## src/rtl/imem_loader.sv

```systemverilog
// Boot-time instruction-memory loader: assembles big-endian words from a byte stream,
// writes them to IMEM and holds the CPU in reset until the session completes.
// Optional trailing XOR checksum when IMEM_LOADER_CHECKSUM_EN is defined.
module imem_loader #(
  parameter int ADDR_W = 5
) (
  input  logic              clk,
  input  logic              RSTn,
  input  logic              load_start,
  input  logic [ADDR_W:0]   load_count,
  input  logic              byte_valid,
  input  logic [7:0]        byte_data,
  output logic              byte_ready,
  output logic              imem_we,
  output logic [ADDR_W-1:0] imem_addr,
  output logic [31:0]       imem_wdata,
  output logic              cpu_rstn,
  output logic              busy,
  output logic              done,
  output logic              err
);

  typedef enum logic [2:0] {
    HOLD  = 3'd0,
    LOAD  = 3'd1,
    WRITE = 3'd2,
`ifdef IMEM_LOADER_CHECKSUM_EN
    CHECK = 3'd3,
`endif
    RUN   = 3'd4
  } state_t;

  localparam logic [ADDR_W:0] MAX_WORDS = {1'b1, {ADDR_W{1'b0}}};
  localparam logic [ADDR_W:0] ONE       = {{ADDR_W{1'b0}}, 1'b1};

  state_t            state;
  state_t            next_state;
  logic [ADDR_W:0]   count_q;
  logic [ADDR_W:0]   written_q;
  logic [ADDR_W-1:0] addr_q;
  logic [31:0]       word_q;
  logic [1:0]        byte_cnt_q;
  logic              done_q;
  logic [ADDR_W:0]   clamped_count;
  logic              start_ok;
  logic              accept;
  logic              last_word;

`ifdef IMEM_LOADER_CHECKSUM_EN
  logic       err_q;
  logic       csum_phase_q;
  logic [7:0] xor_q;
  logic [7:0] csum_byte_q;
`endif

  assign clamped_count = (load_count > MAX_WORDS) ? MAX_WORDS : load_count;
  assign start_ok      = load_start && ((state == HOLD) || (state == RUN));
  assign accept        = byte_valid && byte_ready;
  assign last_word     = ((written_q + ONE) == count_q);

  always_ff @(posedge clk or negedge RSTn) begin
    if (!RSTn) begin
      state <= HOLD;
    end else begin
      state <= next_state;
    end
  end

  // Outputs are decoded from the state register alone so no input reaches an output.
  always_comb begin
    next_state = state;
    byte_ready = 1'b0;
    imem_we    = 1'b0;
    busy       = 1'b0;
    cpu_rstn   = 1'b0;
    case (state)
      HOLD: begin
        if (load_start) begin
          next_state = (clamped_count == '0) ? RUN : LOAD;
        end
      end
      LOAD: begin
        byte_ready = 1'b1;
        busy       = 1'b1;
        if (accept) begin
`ifdef IMEM_LOADER_CHECKSUM_EN
          if (csum_phase_q) begin
            next_state = CHECK;
          end else if (byte_cnt_q == 2'd3) begin
            next_state = WRITE;
          end
`else
          if (byte_cnt_q == 2'd3) begin
            next_state = WRITE;
          end
`endif
        end
      end
      WRITE: begin
        imem_we = 1'b1;
        busy    = 1'b1;
        if (last_word) begin
`ifdef IMEM_LOADER_CHECKSUM_EN
          next_state = LOAD;
`else
          next_state = RUN;
`endif
        end else begin
          next_state = LOAD;
        end
      end
`ifdef IMEM_LOADER_CHECKSUM_EN
      CHECK: begin
        busy       = 1'b1;
        next_state = (xor_q == csum_byte_q) ? RUN : HOLD;
      end
`endif
      RUN: begin
        cpu_rstn = 1'b1;
        if (load_start) begin
          next_state = (clamped_count == '0) ? RUN : LOAD;
        end
      end
      default: begin
        next_state = HOLD;
      end
    endcase
  end

  // Session datapath: count latch, word assembly, write index and completion pulse.
  always_ff @(posedge clk or negedge RSTn) begin
    if (!RSTn) begin
      count_q    <= '0;
      written_q  <= '0;
      addr_q     <= '0;
      word_q     <= '0;
      byte_cnt_q <= '0;
      done_q     <= 1'b0;
    end else begin
      done_q <= (next_state == RUN) && ((state != RUN) || load_start);
      if (start_ok) begin
        count_q    <= clamped_count;
        written_q  <= '0;
        addr_q     <= '0;
        byte_cnt_q <= '0;
      end else begin
        if (accept) begin
`ifdef IMEM_LOADER_CHECKSUM_EN
          if (!csum_phase_q) begin
            word_q     <= {word_q[23:0], byte_data};
            byte_cnt_q <= byte_cnt_q + 2'd1;
          end
`else
          word_q     <= {word_q[23:0], byte_data};
          byte_cnt_q <= byte_cnt_q + 2'd1;
`endif
        end
        if (state == WRITE) begin
          written_q <= written_q + ONE;
          // The address stops on the final word so it never wraps past the top of IMEM.
          if (!last_word) begin
            addr_q <= addr_q + 1'b1;
          end
        end
      end
    end
  end

`ifdef IMEM_LOADER_CHECKSUM_EN
  // Running XOR of payload bytes, compared against the trailing byte in CHECK.
  always_ff @(posedge clk or negedge RSTn) begin
    if (!RSTn) begin
      err_q        <= 1'b0;
      csum_phase_q <= 1'b0;
      xor_q        <= '0;
      csum_byte_q  <= '0;
    end else begin
      if (start_ok) begin
        err_q        <= 1'b0;
        csum_phase_q <= 1'b0;
        xor_q        <= '0;
      end else begin
        if (accept) begin
          if (csum_phase_q) begin
            csum_byte_q <= byte_data;
          end else begin
            xor_q <= xor_q ^ byte_data;
          end
        end
        if ((state == WRITE) && last_word) begin
          csum_phase_q <= 1'b1;
        end
        if ((state == CHECK) && (xor_q != csum_byte_q)) begin
          err_q <= 1'b1;
        end
      end
    end
  end

  assign err = err_q;
`else
  assign err = 1'b0;
`endif

  assign done       = done_q;
  assign imem_addr  = addr_q;
  assign imem_wdata = word_q;

endmodule

```

## config.mk

```make
export PLATFORM = asap7
export DESIGN_NAME = imem_loader
export DESIGN_NICKNAME = d
export VERILOG_FILES = /design/src/rtl/imem_loader.sv
export SDC_FILE = /design/constraint.sdc
export NUM_CORES = 1
export LEC_CHECK = 0
export BUFFER_PORTS_ARGS = -buffer_cell BUFx2_ASAP7_75t_R
export CORE_MARGIN = 1.5
export CORE_UTILIZATION = 40
export CORNER = WC
export DETAILED_ROUTE_END_ITERATION = 8
export PLACE_DENSITY = 0.69
export SLEW_MARGIN = 20
export SYNTH_ARGS = -nofsm -noshare
export SYNTH_HDL_FRONTEND = slang
export SYNTH_SLANG_ARGS = --single-unit
```

## constraint.sdc

```tcl
# times in ps, capacitances in fF
create_clock -name clk -period 525 [get_ports clk]
set_input_delay 105 -clock clk [delete_from_list [all_inputs] [get_ports clk]]
set_output_delay 105 -clock clk [all_outputs]
set_load 5 [all_outputs]
```

==> metrics.txt, run 1 <==
fmax 1.98 GHz; leak pwr about 450 nW; DRC viols 0; largest net degree at the start of global routing 29; Syn. warnings 1; XOR/XNOR share of the synthesized area 0.0404; hold_buf cts 0; HP Class in -> async; Post-Route Skew 13.9 ps; minimum clock period ~500 ps; CP Launch Point written_q[2]$_DFFE_PN0P_; Synth cell types 33; VDD IR max around 0.0035 V; GRT Residual Overflow 0; cell taking the most area after synthesis DFFASRHQNx1; routed vias ~2700; crit path launch type register; WP data arrival ~570 ps; clk slew on worst S/H paths approximately 85 ps; DIE AREA 169 µm²; Core Rows 36; vias in the first global route 2580; relative slew slack 0.414; area fraction of the dominant cell type after synthesis 0.520; CTS Root Cell BUFx2; GRT M4 Usage 0.0164; num ports 61; I/O Buffers between 50 and 60; setup TNS 0 ps; status completed; Die Width about 13 µm; placeable core region a little under 100 µm²; Max Cap Viol 0; Yosys reg bits between 50 and 60; DR WL/cell between 1.5 and 2 µm; total power ~0.46 mW; global-route wire length before repair between 1000 and 1500 µm; # diodes 0; Slew @ Worst Pin about 190 ps; sequential fraction of the synthesis area 0.520; All-Layer GR Usage 0.0547; Post-Syn Area roughly 40 µm²; PD cells a little over 9000 nW/µm²; Detail Route Antenna Nets 0; M3 Resource Use GR 0.111; Max FO, Critical Path 6; overall routed net length around 740 µm; Final Hold Vio Count 0; R2R setup slack roughly 21 ps; fraction of layout cells with a size suffix above 1 0.330; Area Growth Syn to Fin 23.8%; Data required, critical path between 500 and 600 ps; CTS buffer count 5; Longest Clk Path Bufs 2; fillers 545; CTS tree done; CTS Sinks between 50 and 60; critical setup path kind reg -> reg; post-DP HPWL a little under 600 µm; Die Ht about 13 µm; initial drt markers 62; Syn Area/Cell approximately 0.14 µm²; routability-driven placement congestion ratio around 0.53; initial core utilization 0.413; Vias/cell just under 6; H-tree Lvls 2; start of the worst register-to-register path written_q[2]$_DFFE_PN0P_; Crit. End Element register; top cells by area, synth DFFASRHQNx1 (52%), OA21x2 (6.9%), NAND2x1 (6.5%); setup violators final 0; final-report max-slew violation count 0; unrepaired setup endpoints after global routing no; Mapped Cells 280; fin util 0.511; Adder-Cell Fraction of Synth Area 0; Pre-Repair DR Iteration Count 4; M2 usage 0.120; largest family of logic cells by synthesized area simple AND/OR/NAND/NOR gates; final worst-path cycle share 0.960; worst skew pair latency 92 ps; GR peak layer M2; Post-layout nets approximately 420; Compound-Gate Fraction of Synth Area 0.160; simple-gate share of the synthesized area 0.183
-- metal layers --
| layer | routed length (µm) | vias to the layer above |
|---|---|---|
| M1 | - | 1063 |
| M2 | 281 | 1481 |
| M3 | 357 | 143 |
| M4 | 58 | 41 |
| M5 | 37 | 0 |
| M6 | 0 | 0 |
| M7 | 0 | - |
-- critical path: stages (launching register included) --
cell and delay, ps:
DFFASRHQNx1 143, OR5x1 91, XNOR2x1 45, XOR2x2 48, OR3x2 69, OAI21x1 27
AND4x2 53
-- flip-flops by register name (all words and copies together) (netlist names) --
signal      flops
done            1
imem_wdata     32
byte_cnt_q      2
written_q       6
count_q         6
imem_addr       5
state           3
-- power breakdown --
part           switching (mW)  total, mW  internal (mW)
logic                   0.141      0.245          0.103
clock network          0.0324     0.0479         0.0155
registers              0.0260      0.171          0.145
-- layout by cell type, fill, tap and decap left out, types with 6 or more instances in the layout --
cell         netlist  final
AND2x2             7      7
AND3x1            20     20
AO21x1            20     20
BUFx2             14     75
DFFASRHQNx1       55     55
INVx1             56     55
NAND2x1           30     30
OA21x2            27     27
OR3x1              7      7
TIEHIx1            1     55
XNOR2x2            6      6
-- per-stage QoR --
stage | hold WS, ps | worst slack [ps] | instances | area [µm²]
floorplan | 76.8 | 58.2 | 334 | 42.4
global placement | 91.3 | 47.4 | 461 | 48.6
detailed placement | 90.8 | 39.8 | 461 | 48.6
CTS | 33.5 | 3.16 | 471 | 49.5
global route | 31.0 | 6.32 | 472 | 49.6
finish | 31.2 | 21.0 | 472 | 49.6
-- layout make-up --
class	count	area [µm²]	share of cell area
Tap cell	72	2.10	0.0423
Timing Repair Buffer	74	5.60	0.113
Clock inverter	2	0.233	0.00470
Clock buffer	6	0.539	0.0109
Inverter	56	2.46	0.0497
Multi-Input combinational cell	151	15.4	0.310
Sequential cell	55	20.8	0.420
Tie cell	56	2.45	0.0494
-- synthesized netlist by cell type --
master and n:
INVx1 56, DFFASRHQNx1 55, NAND2x1 30, OA21x2 27, AND3x1 20, AO21x1 20
BUFx2 14, AND2x2 7, OR3x1 7, XNOR2x2 6, NOR2x1 5, OR4x1 4
AOI21x1 3, OAI21x1 3, XOR2x2 3, AND4x1 2, BUFx6f 2, AND4x2 1
AND5x1 1, AO31x2 1, AO32x1 1, AOI211x1 1, AOI221x1 1, NOR3x1 1
OA211x2 1, OA31x2 1, OAI22x1 1, OR2x2 1, OR3x2 1, OR5x1 1
TIEHIx1 1, TIELOx1 1, XNOR2x1 1
-- timing repair --
item	in CTS	in global routing
setup endpoints to repair	1	1
gates resized for setup	0	2
setup buffers	2	1
-- final timing paths --
path                                         endpoint  cells after the start
min reg2reg                imem_wdata[20]$_DFFE_PN0P_                      2
min                                state[1]$_DFF_PN0_                      1
max in group asynchronous  imem_wdata[10]$_DFFE_PN0P_                      2
min in group clk               count_q[5]$_DFFE_PN0P_                      2
max reg2reg                            done$_DFF_PN0_                      6
max                                    done$_DFF_PN0_                      6
-- cells by family after synthesis --
| logic type | count (synthesis) |
|---|---|
| XOR/XNOR | 10 |
| AO/OA/AOI/OAI | 60 |
| buffers and inverters | 72 |
| AND/OR/NAND/NOR | 81 |
| other | 2 |
| flip-flops | 55 |
No activity file was read; power rests on OpenSTA's default activity.
==> inputs of run 2 (changes only) <==
Settings changed: CORE_UTILIZATION 40 to 45, PLACE_DENSITY 0.69 to 0.75.
==> run 2 against run 1 <==
Cell area fell by 0.56%. Utilization rose by 6.1 points. Combinational power barely moved. Sequential power barely moved. First-iteration DRC count fell by 21%. Global-route usage rose by 0.47 points. Non-clock buffer count fell by 2. Critical path type is now reg -> out. Worst hold slack improved by 5.5 ps. Largest cell class unchanged.
==> metrics.txt, run 2 (synthesized netlist as in run 1, its figures left out) <==
status completed; Detail Route Antenna Nets 0 (unchanged); Post-Route Skew 11.4 ps (-2.44 ps); fmax 1.98 GHz (-0.43%); VDD IR max 0.00300 V (-15%); overall routed net length 736 µm (+0.14%); cell count after placement 455 (-1.3%); final worst-path cycle share 0.964 (+0.00419); setup violators final 0 (unchanged); commonest non-fill, non-tap cell in the layout BUFx2; crit-path leading delay family buffers and inverters; initial core utilization 0.465 (+0.0519); routability-driven placement congestion ratio 0.546 (+3.3%); I/O Buffers 59 (unchanged); Max Cap Viol 0 (unchanged); fin util 0.572 (+0.0610); DRC viols 0 (unchanged); vias in the first global route 2562 (-0.70%); CTS tree done; DR WL/cell 1.58 µm (+1.4%); HP Class in -> async; CTS Root Cell BUFx2; post-DP HPWL 569 µm (-2.0%); Final Hold Vio Count 0 (unchanged); Die Ht 12.4 µm (-4.4%); Slowest cell on crit path DFFASRHQNx1; CP most frequent cell INVx1; Area Growth Syn to Fin 23.1%; Die Width 12.4 µm (-4.4%); WP data arrival 401 ps (-165 ps); critical path cell sequence INVx1 > OR3x1 > INVx1 > BUFx3 > BUFx2; largest net degree at the start of global routing 34 (+17%); Core Rows 34 (-5.6%); Post-layout nets 415 (-0.48%); global-route wire length before repair 1200 µm (-0.17%); Crit. End Element output port; Max FO, Critical Path 6 (unchanged); Vias/cell 5.90 (+2.0%); minimum clock period 506 ps (+2.20 ps); GRT Residual Overflow 0 (unchanged); final-report max-slew violation count 0 (unchanged); Longest Clk Path Bufs 2 (unchanged); CTS buffer count 5 (unchanged); critical path buffer and inverter count 4 (+4); All-Layer GR Usage 0.0594 (+0.00471); setup TNS 0 ps (unchanged); num ports 61 (unchanged); critical path's largest stage delay 107 ps (-35 ps); leak pwr 452 nW (-0.58%); relative slew slack 0.327 (-0.0872); CTS Sinks 55 (unchanged); Pre-Repair DR Iteration Count 3 (-1); fraction of layout cells with a size suffix above 1 0.324 (-0.00588); routed vias 2748 (+0.73%); critical setup path kind reg -> out; crit path launch type register; H-tree Lvls 2 (unchanged); max reg flops 32 (unchanged); # diodes 0 (unchanged); clk slew on worst S/H paths 82 ps (-2 ps); placeable core region 86.3 µm² (-11%); Data required, critical path 420 ps (-167 ps); commonest non-fill, non-tap cells in the layout BUFx2 (73), INVx1 (56), DFFASRHQNx1 (55), TIEHIx1 (55), NAND2x1 (30); initial drt markers 49 (-21%); Slew @ Worst Pin 215 ps (+27.9 ps); fin cells 466 (-1.3%); PD cells 9430 nW/µm² (+0.75%); worst skew pair latency 91 ps (about the same); post-route cell area 49.3 µm² (-0.56%); unrepaired setup endpoints after global routing no; DIE AREA 155 µm² (-8.6%); Cell Area, Placed 48.3 µm² (-0.54%)
==> run 2: changes by cell type in the layout (fill, tap and decap cells not counted) <==
cell / before / now
BUFx2: 75 / 73
INVx1: 55 / 56
INVx2: 1 / 0
==> run 2: stage by stage <==
stage,hold slack (ps),setup WS (ps),power (mW)
after floorplan,76.8,58.2,0.365
after global placement,90.7,48.0,0.417
after detailed placement,91.2,38.0,0.420
after CTS,36.1,4.38,0.468
after global routing,31.3,0.213,0.482
final,36.7,18.8,0.465
==> run 2: what timing repair did <==
action / in CTS / in global routing
cloned: 0 / 0
setup buffers: 2 / 1
endpoints found under the setup margin: 1 / 1
resized for setup: 0 / 1
hold buffers: 0 / 0
==> run 2: where the power goes <==
group	internal (mW)	switching, mW	total, mW
Sequential	0.145	0.0266	0.172
Combinational	0.103	0.142	0.245
Clock	0.0154	0.0326	0.0481
==> run 2: routing by layer <==
| layer | part of all wire | routed length, µm | GRT usage | vias to the layer above |
|---|---|---|---|---|
| M1 | - | - | - | 1060 |
| M2 | 0.37 | 271 | 0.132 | 1470 |
| M3 | 0.48 | 352 | 0.116 | 172 |
| M4 | 0.099 | 73 | 0.0207 | 46 |
| M5 | 0.053 | 39 | 0.0218 | 0 |
| M6 | 0 | 0 | 0 | 0 |
| M7 | 0 | 0 | 0 | - |
==> run 2: final cells by class <==
type / instances / area [µm²]
Clock buffer: 6 / 0.539
Clock inverter: 2 / 0.233
Fill cell: 452 / 36.9
Inverter: 56 / 2.45
Multi-Input combinational cell: 151 / 15.4
Sequential cell: 55 / 20.8
Tap cell: 68 / 1.98
Tie cell: 56 / 2.45
Timing Repair Buffer: 72 / 5.45
==> run 2: path summary, 6_finish.rpt <==
check                                         start                   endpoint  slack, ps  cells after the start
setup reg to reg           written_q[2]$_DFFE_PN0P_             done$_DFF_PN0_         23                      6
hold / removal                                 RSTn  imem_wdata[8]$_DFFE_PN0P_         37                      1
max in group asynchronous                      RSTn   imem_addr[0]$_DFFE_PN0P_        321                      2
setup / recovery                 state[0]$_DFF_PN0_                    imem_we         19                      5
hold reg to reg            written_q[5]$_DFFE_PN0P_   written_q[5]$_DFFE_PN0P_         88                      1
min in group clk                      load_count[5]     count_q[5]$_DFFE_PN0P_         37                      2
==> inputs of run 3 (changes only) <==
==> constraint.sdc (replaced) <==
# times in ps, capacitances in fF
create_clock -name clk -period 480 [get_ports clk]
set_input_delay 24 -clock clk [delete_from_list [all_inputs] [get_ports clk]]
set_output_delay 24 -clock clk [all_outputs]
set_load 5 [all_outputs]
==> run 3 against run 2 <==
The run now ends with negative setup slack unresolved. Sequential share of layout area shrank 2.7 points. Worst hold slack lost 31 ps. Wire length grew 11%. Worst setup slack lost 19 ps. Global-route usage grew 0.64 points. Utilization grew 3.9 points.
==> metrics.txt, run 3 (synthesized netlist as in run 1, its figures left out) <==
status finished with violations; failing checks negative setup slack; DIE AREA 155 µm² (unchanged); initial drt markers 65 (+33%); global-route wire length before repair 1310 µm (+9.4%); crit-path leading delay family simple AND/OR/NAND/NOR gates; Pre-Repair DR Iteration Count 3 (unchanged); Crit Reg-Reg Endpoint done$_DFF_PN0_; dpl ws 3.98 ps (-34.0 ps); commonest non-fill, non-tap cells in the layout BUFx2 (118), INVx1 (56), DFFASRHQNx1 (55), TIEHIx1 (55), NAND2x1 (30); Max Cap Viol 0 (unchanged); M3 Resource Use GR 0.142 (+0.0257); critical path cell sequence XNOR2x2 > OR4x1 > OA211x2 > OR3x2 > OAI21x1 > AND4x2; WP data arrival 543 ps (+142 ps); Post-layout nets 460 (+11%); fillers 452 (unchanged); DRC viols 0 (unchanged); I/O Buffers 59 (unchanged); total power 0.516 mW (+11%); Multi-input gate area 15.4 µm² (unchanged); routed vias 3042 (+11%); Detail Route Antenna Nets 0 (unchanged); fraction of layout cells with a size suffix above 1 0.393 (+0.0687); fmax 2.08 GHz; vias in the first global route 2881 (+12%); Slew @ Worst Pin 219 ps (+3.28 ps); leak pwr 499 nW (+10%); Data required, critical path 543 ps (+123 ps); Post-Route Skew 11.3 ps (-0.157 ps); DR WL/cell 1.60 µm (+1.1%); critical path buffer and inverter count 0 (-4); crit path launch type register; Crit. End Element register; worst skew pair latency 90 ps (about the same); CTS buffer count 5 (unchanged); R2R setup slack -0.6 ps (-23 ps); clk slew on worst S/H paths 80 ps (-3 ps); CTS Sinks 55 (unchanged); Vias/cell 5.95 (+0.95%); minimum clock period approximately 480 ps; CTS tree done; commonest non-fill, non-tap cell in the layout BUFx2; GR peak layer M3; largest net degree at the start of global routing 33 (-2.9%); critical path's largest stage delay 118 ps (+11 ps); setup TNS -0.628 ps (-0.628 ps); placeable core region 86.3 µm² (unchanged); Core Rows 34 (unchanged); final worst-path cycle share 1.00; PD cells 9790 nW/µm² (+3.9%); # diodes 0 (unchanged); fin util 0.611 (+0.0394); max reg flops 32 (unchanged); Longest Clk Path Bufs 2 (unchanged); unrepaired setup endpoints after global routing yes; All-Layer GR Usage 0.0657 (+0.00635); VDD IR max 0.00369 V (+23%); Max FO, Critical Path 5 (-1); overall routed net length 816 µm (+11%); HP Class in -> async; routability-driven placement congestion ratio 0.532 (-2.6%); setup violators final 1 (+1); H-tree Lvls 2 (unchanged); final-report max-slew violation count 0 (unchanged); Slowest cell on crit path DFFASRHQNx1; relative slew slack 0.317 (-0.0102); Fin Hold WS 5.30 ps (-31.4 ps); Die Ht 12.4 µm (unchanged); R2R depth 6 (unchanged); initial core utilization 0.465 (unchanged); critical setup path kind reg -> reg; num ports 61 (unchanged); GRT Residual Overflow 0 (unchanged); M2 usage 0.136 (+0.00396); start of the worst register-to-register path count_q[4]$_DFFE_PN0P_; Area Growth Syn to Fin 31.6%; setup slack after layout -0.628 ps (-19.4 ps); post-DP HPWL 593 µm (+4.2%); CTS Root Cell BUFx2; GRT M4 Usage 0.0217 (+0.00105); Die Width 12.4 µm (unchanged); FF+latch area 20.8 µm² (unchanged); Final Hold Vio Count 0 (unchanged)
## run 3: cell types whose count changed in the layout (fill, tap and decap cells not counted), sizes merged
cell / before / now
CKINVDC: 0 / 1
BUF: 78 / 123
INV: 58 / 57
## run 3: power by group
group	switching [mW]	internal [mW]	leakage, nW
Clock	0.0350	0.0182	12.7
Sequential	0.0295	0.159	128
Combinational	0.158	0.116	358
Total	0.223	0.293	499
## run 3: cell type report
| class | count | share of cell area |
|---|---|---|
| clock buffer | 6 | 0.0108 |
| clock inverter | 2 | 0.00829 |
| inverter | 56 | 0.0464 |
| multi-input combinational | 151 | 0.292 |
| sequential | 55 | 0.395 |
| tap | 68 | 0.0376 |
| tie | 56 | 0.0464 |
| timing repair buffer | 117 | 0.163 |
## run 3: worst reg2reg max path, stage delays in order (launching register included)
cell	delay, ps
DFFASRHQNx1	118
XNOR2x2	67
OR4x1	57
OA211x2	60
OR3x2	71
OAI21x1	29
AND4x2	53
## run 3: routing by layer
layer	part of all wire	wire length, µm
M2	0.34	277
M3	0.50	412
M4	0.11	91
M5	0.043	35
M6	0	0
M7	0	0
## run 3: worst max-delay path by stage
stage | slack [ps] | to | depth (start not counted) | startpoint
floorplan | 13 | done$_DFF_PN0_ | 7 | written_q[1]$_DFFE_PN0P_
finish | -0.6 | done$_DFF_PN0_ | 6 | count_q[4]$_DFFE_PN0P_
CTS | 2 | done$_DFF_PN0_ | 6 | written_q[2]$_DFFE_PN0P_
detailed placement | 4 | done$_DFF_PN0_ | 6 | written_q[2]$_DFFE_PN0P_
global placement | 15 | done$_DFF_PN0_ | 6 | written_q[4]$_DFFE_PN0P_
global route | -9 | done$_DFF_PN0_ | 6 | written_q[2]$_DFFE_PN0P_
## run 3: per-stage QoR
stage	instances	instance area, µm²
finish	511	52.7
CTS	508	52.5
global placement	460	48.6
floorplan	334	42.4
detailed placement	460	48.6
global route	511	52.7
## run 3: repair_timing
item / 4_1_cts / 5_1_grt
resized for setup: 0 / 1
setup buffers: 0 / 3
hold endpoints to repair: 48 / 0
hold buffers: 40 / 0
setup endpoints to repair: 0 / 4
